### src/rtl/can_command_responder.sv
// can_command_responder: CAN init sequencer and command-frame decoder.
// Optional link watchdog enabled by defining CAN_CMD_WATCHDOG_EN.
module can_command_responder #(
  parameter int          DATA_WIDTH  = 16,
  parameter logic [10:0] CMD_ID      = 11'h120,
  parameter int          INIT_CYCLES = 1000,
  parameter int          WDT_CYCLES  = 50_000_000,
  parameter logic [7:0]  STOP_CODE   = 8'h00
) (
  input  logic                    sys_clk,
  input  logic                    reset,
  input  logic                    can_init_enable_in,
  output logic                    can_init_done_out,
  input  logic                    rx_valid_in,
  input  logic [10:0]             rx_id_in,
  input  logic [3:0]              rx_dlc_in,
  input  logic [31:0]             rx_data_in,
  output logic                    rx_ack_out,
  output logic [7:0]              rx_error_count_out,
  output logic [DATA_WIDTH/2-1:0] band_breaks_mode_out,
  output logic [DATA_WIDTH/2-1:0] pmsm_start_stop_mode_out,
  output logic [DATA_WIDTH/4-1:0] pmsm_work_mode_out,
  output logic                    wdt_timeout_out
);

  localparam int BW = DATA_WIDTH / 2;
  localparam int WW = DATA_WIDTH / 4;
  localparam int IW = $clog2(INIT_CYCLES + 1);

  typedef enum logic [1:0] {
    IDLE,
    INIT,
    DONE,
    READY
  } state_t;

  state_t state, state_nx;

  logic          init_q;
  logic          init_rise;
  logic [IW-1:0] init_cnt;
  logic          init_last;
  logic [7:0]    b0, b1, b2, b3;
  logic          rx_ok;
  logic          rx_bad;
  logic          wdt_fire;

  assign b0 = rx_data_in[7:0];
  assign b1 = rx_data_in[15:8];
  assign b2 = rx_data_in[23:16];
  assign b3 = rx_data_in[31:24];

  assign init_rise = can_init_enable_in & ~init_q;
  assign init_last = (init_cnt == IW'(INIT_CYCLES - 1));

  assign rx_ok = rx_valid_in && (state == READY)
              && (rx_id_in == CMD_ID)
              && (rx_dlc_in == 4'd4)
              && (b3 == (b0 ^ b1 ^ b2));

  assign rx_bad = rx_valid_in && (state == READY) && !rx_ok;

  assign can_init_done_out = (state == DONE);

  // Previous init level; reset high so a level held through reset is no edge
  always_ff @(posedge sys_clk or posedge reset) begin
    if (reset) init_q <= 1'b1;
    else       init_q <= can_init_enable_in;
  end

  // State register
  always_ff @(posedge sys_clk or posedge reset) begin
    if (reset) state <= IDLE;
    else       state <= state_nx;
  end

  // Next-state logic; an init edge restarts from any state
  always_comb begin
    state_nx = state;
    unique case (state)
      IDLE:    state_nx = IDLE;
      INIT:    if (init_last) state_nx = DONE;
      DONE:    state_nx = READY;
      READY:   state_nx = READY;
      default: state_nx = IDLE;
    endcase
    if (init_rise) state_nx = INIT;
  end

  // Init sequence counter
  always_ff @(posedge sys_clk or posedge reset) begin
    if (reset)
      init_cnt <= '0;
    else if (init_rise)
      init_cnt <= '0;
    else if (state == INIT && !init_last)
      init_cnt <= init_cnt + 1'b1;
  end

  // Decoded command outputs, ack pulse and reject counter
  always_ff @(posedge sys_clk or posedge reset) begin
    if (reset) begin
      rx_ack_out               <= 1'b0;
      rx_error_count_out       <= '0;
      band_breaks_mode_out     <= '0;
      pmsm_start_stop_mode_out <= '0;
      pmsm_work_mode_out       <= '0;
    end else begin
      rx_ack_out <= 1'b0;
      if (init_rise) begin
        rx_error_count_out       <= '0;
        band_breaks_mode_out     <= '0;
        pmsm_start_stop_mode_out <= '0;
        pmsm_work_mode_out       <= '0;
      end else if (rx_ok) begin
        rx_ack_out               <= 1'b1;
        band_breaks_mode_out     <= BW'(b0);
        pmsm_start_stop_mode_out <= BW'(b1);
        pmsm_work_mode_out       <= WW'(b2[3:0]);
      end else begin
        if (rx_bad && rx_error_count_out != 8'hFF)
          rx_error_count_out <= rx_error_count_out + 8'd1;
        if (wdt_fire)
          pmsm_start_stop_mode_out <= BW'(STOP_CODE);
      end
    end
  end

`ifdef CAN_CMD_WATCHDOG_EN
  localparam int TW = $clog2(WDT_CYCLES + 1);

  logic [TW-1:0] wdt_cnt;

  assign wdt_fire = (state == READY) && !rx_ok && !init_rise
                 && (wdt_cnt == TW'(WDT_CYCLES - 1));

  // Watchdog counter; parks one past terminal so it fires only once
  always_ff @(posedge sys_clk or posedge reset) begin
    if (reset) begin
      wdt_cnt         <= '0;
      wdt_timeout_out <= 1'b0;
    end else begin
      wdt_timeout_out <= wdt_fire;
      if (init_rise || rx_ok)
        wdt_cnt <= '0;
      else if (state == READY && wdt_cnt != TW'(WDT_CYCLES))
        wdt_cnt <= wdt_cnt + 1'b1;
    end
  end
`else
  logic unused_wdt_cfg;

  assign unused_wdt_cfg  = ^{STOP_CODE, 32'(WDT_CYCLES)};
  assign wdt_fire        = 1'b0;
  assign wdt_timeout_out = 1'b0;
`endif

endmodule

### config.mk
export PLATFORM = ihp-sg13g2
export DESIGN_NAME = can_command_responder
export DESIGN_NICKNAME = d
export VERILOG_FILES = /design/src/rtl/can_command_responder.sv
export SDC_FILE = /design/constraint.sdc
export NUM_CORES = 1
export LEC_CHECK = 0
export ABC_CLOCK_PERIOD_IN_PS = 1500
export BUFFER_PORTS_ARGS = -buffer_cell sg13g2_buf_2
export CAP_MARGIN = 15
export CORE_UTILIZATION = 53
export CTS_CLUSTER_SIZE = 7
export DETAILED_ROUTE_END_ITERATION = 8
export GPL_TIMING_DRIVEN = 0
export PLACE_DENSITY_LB_ADDON = 0.25
export REMOVE_ABC_BUFFERS = 1
export SLEW_MARGIN = 0
export SYNTH_ARGS = -nofsm -noshare
export SYNTH_HDL_FRONTEND = slang
export SYNTH_SLANG_ARGS = --single-unit
export TNS_END_PERCENT = 1
### constraint.sdc
create_clock -name sys_clk -period 1.5 [get_ports sys_clk]
set_input_delay 0.15 -clock sys_clk [delete_from_list [all_inputs] [get_ports sys_clk]]
set_output_delay 0.15 -clock sys_clk [all_outputs]
set_load 0.01 [all_outputs]
==> flow_summary.yaml, run 1 <==
outcome:
  outcome: "complete, no violations"
drt:
  drtAntennaViolNets: 0
  dr.pass1.iters: 4
  metal4_length_um: 208
  vias: 2018
  route.metal3.wl_um: 3992
  via_per_inst: 5.621
  totalWireLength_um: 9130
  drtIter0Drc: 132
  wl_per_cell_um: 25.43
  drc: 0
  wl_metal2_um: 4929
yosys:
  synth_top_cell_area_share_pct: 46.72
  synthCells: 251
  syn_area_mm2: 0.004404
  synth.distinct_cells: 32
  synthTopCellsByArea: "dfrbpq_1, xnor2_1, a21oi_2"
  yosys.area.top_type: "dfrbpq_1"
  syn_area_per_cell_um2: 17.54
  yosys_warnings: 1
  synth_seq_cells: 42
  synth-seq-area-share_pct: 46.72
layout:
  fin_nets: 406
  synthToLayoutAreaGrowth_pct: 20.40
  fin_util_pct: 67.22
  drive_gt1_share_pct: 39.83
  n_antenna_cell: 0
setup_path:
  critPathArrivalTime_ns: 1.49
  critPathMaxFanout: 8
  critPathTopFamily: "simple AND/OR/NAND/NOR gates"
  crit_required_ns: 1.60
  end_kind: "register"
  start_kind: "register"
  rrSetupSlack_ns: 0.10
  path_cells: "and3_2 -> nand4_1 -> nor4_2 -> and4_2 -> buf_2 -> buf_8 -> nand2_2 -> a21oi_2"
  slowest_stage: "dfrbpq_1"
  critPathMaxStageDelay_ns: 0.23
  path_class: "reg -> reg"
  cp.buffers_inverters: 2
timing:
  worst_pin_slew_ns: 0.3835
  hold_violations: 0
  max_slew_margin_pct: 84.70
  rsz0062_at_grt: "false"
  clock_skew_ns: 0.006588
  fin_crit_sh_pct: 93.14
  fanout_violations: 0
  slew_viol_final: 0
  finalCriticalPeriod_ns: 1.397
  setup_viol: 0
  max_freq_ghz: 0.7158
  setup_ws_ns: 0.1029
placed_design:
  gp_congestion: 0.5637
  io_buffer_count: 80
  pre_cts_ws_ns: -0.4216
  place_hpwl_um: 7279
clock_network:
  clockBufferDepth: 2
  clkSinkCount: 42
  clock_latency_ns: 0.23
  cts_buffers: 9
  cts_tree: "done"
  cts.clk_slew.worst_paths_ns: 0.04
  cts_hold_repair.buffers: 0
  htreeDepth: 3
  root_buffer: "buf_4"
global_route:
  grt_usage_pct: 8.104
  grt_first_pass_wirelength_um: 14070
  grt_pass1_vias: 2184
  antenna_found_initial: 0
  grt_overflow: 0
  grt_start_max_net_pins: 9
power:
  leakagePower_nw: 192.8
  irDropWorstVdd_mv: 3.744
  pwr_density_cell_mw_per_mm2: 477.8
die:
  tap-cell-count: 0
  die_height_um: 126.2
  ios: 82
  die-width_um: 126.2
  coreArea_mm2: 0.007887
  initial_utilization_pct: 55.83
  die_area_mm2: 0.01591
  row_count: 23
hold_path:
  hold_class: "in -> reg"
job:
  max_cap_violations: 0
==> worst reg2reg max path: cells and delay by family (launching register included) <==
kind | cells | stage delay [ns]
AND/OR/NAND/NOR | 5 | 0.72
buffers and inverters | 2 | 0.24
flip-flops | 1 | 0.23
AO/OA/AOI/OAI | 1 | 0.07
==> final cells by class <==
cell class	count	area, um^2
Fill cell	388	2586
Multi-Input combinational cell	185	2074
Sequential cell	42	2059
Timing Repair Buffer	105	938.0
Clock buffer	9	130.6
Inverter	11	59.88
Clock inverter	6	32.66
Tie cell	1	7.258
==> flip-flops by register name (all words and copies together), names as in the netlist <==
| name | flops |
|---|---|
| rx_ack_out | 1 |
| init_q | 1 |
| pmsm_start_stop_mode_out | 8 |
| pmsm_work_mode_out | 4 |
| state | 2 |
| band_breaks_mode_out | 8 |
| rx_error_count_out | 8 |
| init_cnt | 10 |
==> cells by family (layout without fill, tap and decap cells) <==
family / count (synthesis) / after routing / share of synthesized area (%)
buffers and inverters: 23 / 131 / 6.551
xor gates and xnor gates: 34 / 34 / 11.21
muxes: 3 / 3 / 1.236
other: 1 / 1 / 0.1648
AOI/OAI and AO/OA: 31 / 31 / 8.941
and+or+nand+nor: 117 / 117 / 25.18
DFF: 42 / 42 / 46.72
==> layout by cell type, fill, tap and decap left out, types with 3 or more instances in the layout <==
| cell | instances |
|---|---|
| nand3_1 | 11 |
| o21ai_1 | 4 |
| buf_2 | 84 |
| nor4_1 | 5 |
| xor2_1 | 13 |
| dfrbpq_1 | 41 |
| or4_1 | 3 |
| inv_1 | 17 |
| nor4_2 | 4 |
| buf_4 | 10 |
| nor2b_1 | 4 |
| and2_1 | 7 |
| mux2_1 | 3 |
| nor3_1 | 3 |
| xnor2_1 | 21 |
| nand2_2 | 20 |
| a21oi_2 | 20 |
| a21oi_1 | 6 |
| nand2_1 | 26 |
| buf_1 | 19 |
| nand4_1 | 9 |
| nor2_1 | 17 |
| nand2b_1 | 3 |
==> cell usage after synthesis <==
library cell   number
a21oi_1             6
a21oi_2            20
buf_8               2
nand3_1            11
nor2b_1             4
tielo               1
buf_4               3
inv_1              11
nor2_1             17
xnor2_1            21
and4_1              1
mux2_1              3
or2_2               1
nor4_2              2
or3_1               1
and3_1              2
buf_1               2
xor2_1             13
buf_2               2
o21ai_1             4
nand2_2            20
dlygate4sd2_1       1
dfrbpq_1           42
nor4_1              7
nor3_1              3
or4_1               3
and2_1              7
a21o_1              1
buf_16              2
nand2b_1            3
nand2_1            26
nand4_1             9
==> metrics by stage <==
| stage | TNS [ns] | total power, W | instances | instance area, um^2 | hold slack, ns |
|---|---|---|---|---|---|
| 5_1_grt | 0 | 0.002638 | 359 | 5302 | 0.02947 |
| 6_report | 0 | 0.002533 | 359 | 5302 | 0.04648 |
| 4_1_cts | 0 | 0.002548 | 359 | 5262 | 0.03615 |
| 3_5_place_dp | -5.888 | 0.002041 | 341 | 5060 | 0.2760 |
| 2_1_floorplan | -4.733 | 0.001902 | 239 | 4175 | 0.2008 |
| 3_3_place_gp | -24.81 | 0.002021 | 319 | 4901 | 0.2712 |
==> metal layers <==
layer	part of all wire (%)	track usage [%]	vias up
Metal1	-	-	1080
Metal2	54	21.10	902
Metal3	44	12.39	36
Metal4	2.3	0	0
Metal5	0	0	-
==> repair_timing <==
action | 4_1_cts | 5_1_grt
gates resized for setup | 8 | 6
setup endpoints to repair | 20 | 19
setup buffers | 4 | 0
pin swaps | 3 | 1
==> path summary, 6_finish.rpt <==
path                       depth (start not counted)                          end                   from
min in group asynchronous                          4        rx_error_count_out[6]                  reset
setup reg to reg                                   8  pmsm_start_stop_mode_out[1]               state[0]
hold reg to reg                                    2        pmsm_work_mode_out[3]  pmsm_work_mode_out[3]
hold / removal                                     2                       init_q     can_init_enable_in
setup / recovery                                   8  pmsm_start_stop_mode_out[1]               state[0]
max in group asynchronous                          5        pmsm_work_mode_out[2]                  reset
==> power breakdown <==
part           switching (W)  internal [W]
combinational       0.000186      0.000170
clock               0.000264      0.000233
sequential         0.0000522       0.00163
total               0.000502       0.00203
(Power assumes the default switching activity.)
==> run 2, diff against run 1 <==
--- a/config.mk
+++ b/config.mk
@@ -5,10 +5,11 @@
 export SDC_FILE = /design/constraint.sdc
 export NUM_CORES = 1
 export LEC_CHECK = 0
+export ABC_AREA = 1
 export ABC_CLOCK_PERIOD_IN_PS = 1500
 export BUFFER_PORTS_ARGS = -buffer_cell sg13g2_buf_2
 export CAP_MARGIN = 15
-export CORE_UTILIZATION = 53
+export CORE_UTILIZATION = 52
 export CTS_CLUSTER_SIZE = 7
 export DETAILED_ROUTE_END_ITERATION = 8
 export GPL_TIMING_DRIVEN = 0
==> run 2 against run 1 <==
Against the previous run:
- sequential share of layout area decreased by 0.061 points
- clock-buffer cell count stayed put
- core utilization grew 0.77 points
- power fell by 13%
- critical path type unchanged
- largest cell class is now sequential cells
- largest power group unchanged
==> flow_summary.yaml, run 2 <==
outcome:
  outcome: "complete, no violations"
setup_path:
  critPathMaxStageDelay_ns: 0.25
  cp.buffers_inverters: 1
  r2r_start: "rx_error_count_out[0]"
  start_kind: "register"
  end_kind: "register"
  r2r_cells: 9
  path_class: "reg -> reg"
  r2r-end: "rx_error_count_out[2]"
  slowest_stage: "dfrbpq_1"
  rrSetupSlack_ns: 0.09
  critPathMaxFanout: 8
  crit_top_cell: "nand3_1"
  critPathTopFamily: "simple AND/OR/NAND/NOR gates"
  critPathArrivalTime_ns: 1.52
  crit_required_ns: 1.61
  path_cells: "nand3_1 -> nor2b_2 -> nand3_1 -> nor3_2 -> nor2b_1 -> buf_1 -> nand2_2 -> nand3_1 -> nand2_1"
die:
  initial_utilization_pct: 54.27
  ios: 82
  die-width_um: 125.2
  tap-cell-count: 0
  die_height_um: 125.2
  coreArea_mm2: 0.007804
  die_area_mm2: 0.01569
  row_count: 23
global_route:
  grt_pass1_vias: 2203
  grt_overflow: 0
  grt_start_max_net_pins: 9
  antenna_found_initial: 0
  grt_first_pass_wirelength_um: 13850
  grt_usage_pct: 7.946
yosys:
  syn_area_per_cell_um2: 14.65
  synth_top_cell_area_share_pct: 48.59
  synthTopCellsByArea: "dfrbpq_1, nand2_1, nand3_1"
  synthMostInstantiatedCell: "nand2_1"
  yosys.area.top_type: "dfrbpq_1"
  ys.flop_type: "dfrbpq_1"
  syn_area_mm2: 0.004235
  synth_seq_cells: 42
  yosys-top-cells-count: "nand2_1, dfrbpq_1, nand3_1"
  synth.distinct_cells: 23
  yosys_warnings: 1
  synthCells: 289
  synth-seq-area-share_pct: 48.59
placed_design:
  io_buffer_count: 80
  gp_congestion: 0.5549
  pre_cts_ws_ns: -0.1881
  place_hpwl_um: 6891
  dpl_cell_area_mm2: 0.005026
timing:
  setup_ws_ns: 0.08969
  max_freq_ghz: 0.7091
  max_slew_margin_pct: 90.32
  worst_pin_slew_ns: 0.2426
  clock_skew_ns: 0.002235
  slew_viol_final: 0
  finalCriticalPeriod_ns: 1.410
  fanout_violations: 0
  setup_viol: 0
  hold_violations: 0
  fin_crit_sh_pct: 94.02
layout:
  n_antenna_cell: 0
  final_cell_mix: "nand2_1, buf_2, dfrbpq_1"
  drive_gt1_share_pct: 25.12
  fillers: 397
  top_register: "init_cnt"
  largest_register_ffs: 10
  fin_area_mm2: 0.005305
  synthToLayoutAreaGrowth_pct: 25.28
  mostFrequentLayoutCell: "nand2_1"
  fin_nets: 449
hold_path:
  hold_depth: 2
  hold_class: "in -> reg"
  min_from: "can_init_enable_in"
  worstHoldEndpoint: "init_q"
clock_network:
  root_buffer: "buf_4"
  htreeDepth: 3
  clock_latency_ns: 0.22
  clkSinkCount: 42
  cts_hold_repair.buffers: 0
  cts.clk_slew.worst_paths_ns: 0.05
  clockBufferDepth: 2
  cts_buffers: 9
  cts_tree: "done"
drt:
  drc: 0
  wl_per_cell_um: 21.69
  vias: 2153
  dr.pass1.iters: 4
  drtIter0Drc: 120
  wl_metal2_um: 4643
  highest_layer: "Metal4"
  route.metal3.wl_um: 3965
  drtAntennaViolNets: 0
  totalWireLength_um: 8720
  via_per_inst: 5.356
  metal4_length_um: 111
power:
  pwr_density_cell_mw_per_mm2: 417.4
  irDropWorstVdd_mv: 6.170
  leakagePower_nw: 185.7
job:
  max_cap_violations: 0
-- run 2: power by group --
part | switching, W | total (W) | internal, W
clock | 0.000256 | 0.000488 | 0.000232
sequential | 0.0000121 | 0.00155 | 0.00154
combinational | 0.0000929 | 0.000178 | 0.0000848
-- run 2: worst max-delay path by stage --
stage	start	end	depth (start not counted)
global placement	rx_valid_in	pmsm_start_stop_mode_out[0]	11
finish	rx_error_count_out[0]	rx_error_count_out[2]	9
detailed placement	rx_valid_in	pmsm_start_stop_mode_out[3]	15
floorplan	state[0]	band_breaks_mode_out[0]	10
global route	state[1]	pmsm_start_stop_mode_out[2]	14
CTS	state[0]	pmsm_start_stop_mode_out[3]	13
-- run 2: layout make-up --
cell class	instances	area, um^2	area share (%)
timing repair buffer	110	1018	19.19
clock buffer	9	130.6	2.462
inverter	21	116.1	2.189
sequential	42	2058	38.78
tie	1	7.258	0.1368
multi-input combinational	213	1943	36.63
clock inverter	6	32.66	0.6156
-- run 2: metal layers --
metal / vias up / track usage, %
Metal5: - / 0
Metal1: 1180 / -
Metal4: 0 / 0
Metal2: 957 / 20.30
Metal3: 16 / 12.45
-- run 2: cell families after synthesis --
logic type	synth area share, %
and+or+nand+nor	33.16
DFF	48.59
buffers and inverters	5.441
xor gates and xnor gates	10.28
AOI/OAI and AO/OA	2.356
other	0.1714
-- run 2: repair_timing --
action,CTS,global route
pin swaps,1,3
gates resized for setup,6,7
setup buffers,0,6
setup endpoints to repair,20,29
-- run 2: stage by stage --
| step | cells | power [W] | setup TNS (ns) | hold slack (ns) | utilization [%] |
|---|---|---|---|---|---|
| after CTS | 396 | 0.002230 | 0 | 0.03899 | 66.68 |
| after global placement | 357 | 0.001729 | -19.36 | 0.2676 | 62.08 |
| after global routing | 402 | 0.002298 | -0.04840 | 0.03300 | 67.98 |
| after floorplan | 277 | 0.001659 | -2.114 | 0.2008 | - |
| after detailed placement | 382 | 0.001745 | -3.185 | 0.2779 | 64.40 |
| final | 402 | 0.002215 | 0 | 0.04852 | 67.98 |
==> run 3, diff against run 2 <==
--- a/config.mk
+++ b/config.mk
@@ -6,14 +6,14 @@
 export NUM_CORES = 1
 export LEC_CHECK = 0
 export ABC_AREA = 1
-export ABC_CLOCK_PERIOD_IN_PS = 1500
+export ABC_CLOCK_PERIOD_IN_PS = 1800
 export BUFFER_PORTS_ARGS = -buffer_cell sg13g2_buf_2
 export CAP_MARGIN = 15
-export CORE_UTILIZATION = 52
+export CORE_UTILIZATION = 55
 export CTS_CLUSTER_SIZE = 7
 export DETAILED_ROUTE_END_ITERATION = 8
 export GPL_TIMING_DRIVEN = 0
-export PLACE_DENSITY_LB_ADDON = 0.25
+export PLACE_DENSITY = 0.85
 export REMOVE_ABC_BUFFERS = 1
 export SLEW_MARGIN = 0
 export SYNTH_ARGS = -nofsm -noshare
==> constraint.sdc (replaced) <==
create_clock -name sys_clk -period 1.8 [get_ports sys_clk]
set_input_delay 0.18 -clock sys_clk [delete_from_list [all_inputs] [get_ports sys_clk]]
set_output_delay 0.18 -clock sys_clk [all_outputs]
set_load 0.05 [all_outputs]
==> run 3 against run 2 <==
Against the previous run:
- non-clock buffer count shrank 5
- final area shrank 1.9%
- register-to-register slack gained 0.09 ns
- maximum frequency shrank 13%
- critical path type unchanged
- global-route usage shrank 0.057 points
- clock skew grew 0.0029 ns
- sequential share of layout area grew 0.74 points
- hold slack gained 0.027 ns
- clock power shrank 18%
- wire length shrank 3.1%
- worst setup slack gained 0.089 ns
- largest cell class unchanged
==> flow_summary.yaml, run 3 (synthesis gave the netlist of run 2 again) <==
die:
  row_count: 22
  tap-cell-count: 0
  die_area_mm2: 0.01507
  die_height_um: 122.7
  die-width_um: 122.7
  initial_utilization_pct: 58.29
  coreArea_mm2: 0.007265
  ios: 82
drt:
  vias: 2134
  via_per_inst: 5.375
  drtAntennaViolNets: 0
  drc: 0
  drtIter0Drc: 136
  totalWireLength_um: 8448
  dr.pass1.iters: 4
  wl_per_cell_um: 21.28
outcome:
  outcome: "complete, no violations"
placed_design:
  gp_congestion: 0.5709
  place_hpwl_um: 7000
  io_buffer_count: 80
  dpl.cell_count: 382
layout:
  instances_no_fill: 397
  drive_gt1_share_pct: 24.18
  largest_register_ffs: 10
  final_cell_mix: "nand2_1, buf_2, dfrbpq_1"
  n_antenna_cell: 0
  synthToLayoutAreaGrowth_pct: 22.92
  top_register: "init_cnt"
  fin_nets: 444
  fin_util_pct: 71.65
  mostFrequentLayoutCell: "nand2_1"
  fillers: 348
clock_network:
  root_buffer: "buf_4"
  clockBufferDepth: 2
  cts.clk_slew.worst_paths_ns: 0.04
  clkSinkCount: 42
  cts_tree: "done"
  cts_buffers: 9
  cts_setup_buffers: 0
  htreeDepth: 3
  clock_latency_ns: 0.22
timing:
  fin_crit_sh_pct: 90.06
  max_slew_margin_pct: 90.54
  worst_pin_slew_ns: 0.2373
  max_freq_ghz: 0.6169
  setup_viol: 0
  slew_viol_final: 0
  hold_violations: 0
  finalCriticalPeriod_ns: 1.621
  fanout_violations: 0
  clock_skew_ns: 0.005116
power:
  pwr-share-comb_pct: 8.0
  p_sw_w: 0.0002940
  intPower_w: 0.001545
  irDropWorstVdd_mv: 1.731
  pwr_density_cell_mw_per_mm2: 353.3
  swShare_pct: 15.99
  pwr-share-clk_pct: 21.7
  leakagePower_nw: 159.2
  p_seq_share_pct: 70.3
setup_path:
  critPathMaxStageDelay_ns: 0.19
  crit_required_ns: 1.90
  critPathMaxFanout: 8
  path_cells: "inv_1 -> nor2_1 -> nand3_1 -> nor2_1 -> nand2_1 -> nor2_1 -> nand2_1 -> buf_1 -> buf_4 -> nor2_2 -> buf_1 -> buf_2 -> buf_4 -> nand2_1 -> nand2_1"
  end_kind: "register"
  cp.buffers_inverters: 6
  slowest_stage: "dfrbpq_1"
  critPathArrivalTime_ns: 1.73
  crit_top_cell: "nand2_1"
  path_class: "reg -> reg"
  start_kind: "register"
  critPathTopFamily: "simple AND/OR/NAND/NOR gates"
global_route:
  grt_start_max_net_pins: 9
  grt_pass1_vias: 2174
  antenna_found_initial: 0
  grt_usage_pct: 7.889
  grt_overflow: 0
  grt_first_pass_wirelength_um: 13480
job:
  max_cap_violations: 0
hold_path:
  hold_class: "in -> reg"
-- run 3: cell types whose count changed in the layout (fill, tap and decap cells not counted), sizes merged --
| cell | before | now |
|---|---|---|
| buf | 119 | 114 |
-- run 3: final cells by class --
| cell class | count | area [um^2] | share of cell area, % |
|---|---|---|---|
| repair buffers | 105 | 923.5 | 17.74 |
| flip-flops and latches | 42 | 2058 | 39.53 |
| clock buffers | 9 | 130.6 | 2.510 |
| clock inverters | 6 | 32.66 | 0.6274 |
| tie cells | 1 | 7.258 | 0.1394 |
| multi-input cells | 213 | 1940 | 37.26 |
| inverters | 21 | 114.3 | 2.196 |
-- run 3: worst reg2reg max path, stage by stage (launching register included) --
cell and delay, ns:
dfrbpq_1 0.19, inv_1 0.06, nor2_1 0.11, nand3_1 0.13, nor2_1 0.09, nand2_1 0.07, nor2_1 0.06, nand2_1 0.05
buf_1 0.12, buf_4 0.12, nor2_2 0.05, buf_1 0.12, buf_2 0.12, buf_4 0.11, nand2_1 0.06, nand2_1 0.04
-- run 3: per-stage QoR --
step | power, W | worst slack, ns | instance area [um^2] | setup TNS [ns] | hold slack, ns
after detailed placement | 0.001455 | -0.05159 | 5026 | -0.2333 | 0.2906
final | 0.001839 | 0.1789 | 5206 | 0 | 0.07504
after floorplan | 0.001384 | 0.1861 | 4119 | 0 | 0.2308
after global placement | 0.001441 | -0.4542 | 4844 | -9.967 | 0.2738
after global routing | 0.001905 | -0.005737 | 5206 | -0.01392 | 0.05118
after CTS | 0.001847 | 0.02453 | 5191 | 0 | 0.06862
-- run 3: metal layers --
layer	routed length [um]	up-vias	share of wire, %	GRT usage (%)
Metal2	4501	920	53	20.30
Metal5	4	-	0.047	0
Metal3	3794	41	45	12.28
Metal4	147	2	1.7	0
Metal1	-	1171	-	-
-- run 3: path summary, 6_finish.rpt --
check / from / end / slack [ns] / depth (start not counted)
max: state[0] / pmsm_start_stop_mode_out[6] / 0.18 / 15
min: can_init_enable_in / init_q / 0.08 / 2
max reg2reg: state[0] / pmsm_start_stop_mode_out[6] / 0.18 / 15
min reg2reg: pmsm_work_mode_out[1] / pmsm_work_mode_out[1] / 0.30 / 2
max in group asynchronous: reset / pmsm_work_mode_out[1] / 1.18 / 4
min in group asynchronous: reset / state[1] / 0.31 / 3
-- run 3: timing repair --
action / CTS / global route
hold buffers: 0 / 0
gates resized for setup: 1 / 4
pin swaps: 0 / 1
setup endpoints to repair: 2 / 15
-- run 3: power by group through the flow --
stage	Sequential, W	Combinational, W	Clock (W)
after detailed placement	0.00131	0.000147	0
after floorplan	0.00130	0.0000794	0
after CTS	0.00129	0.000148	0.000407
after global routing	0.00129	0.000164	0.000449
after global placement	0.00131	0.000134	0
final	0.00129	0.000148	0.000399
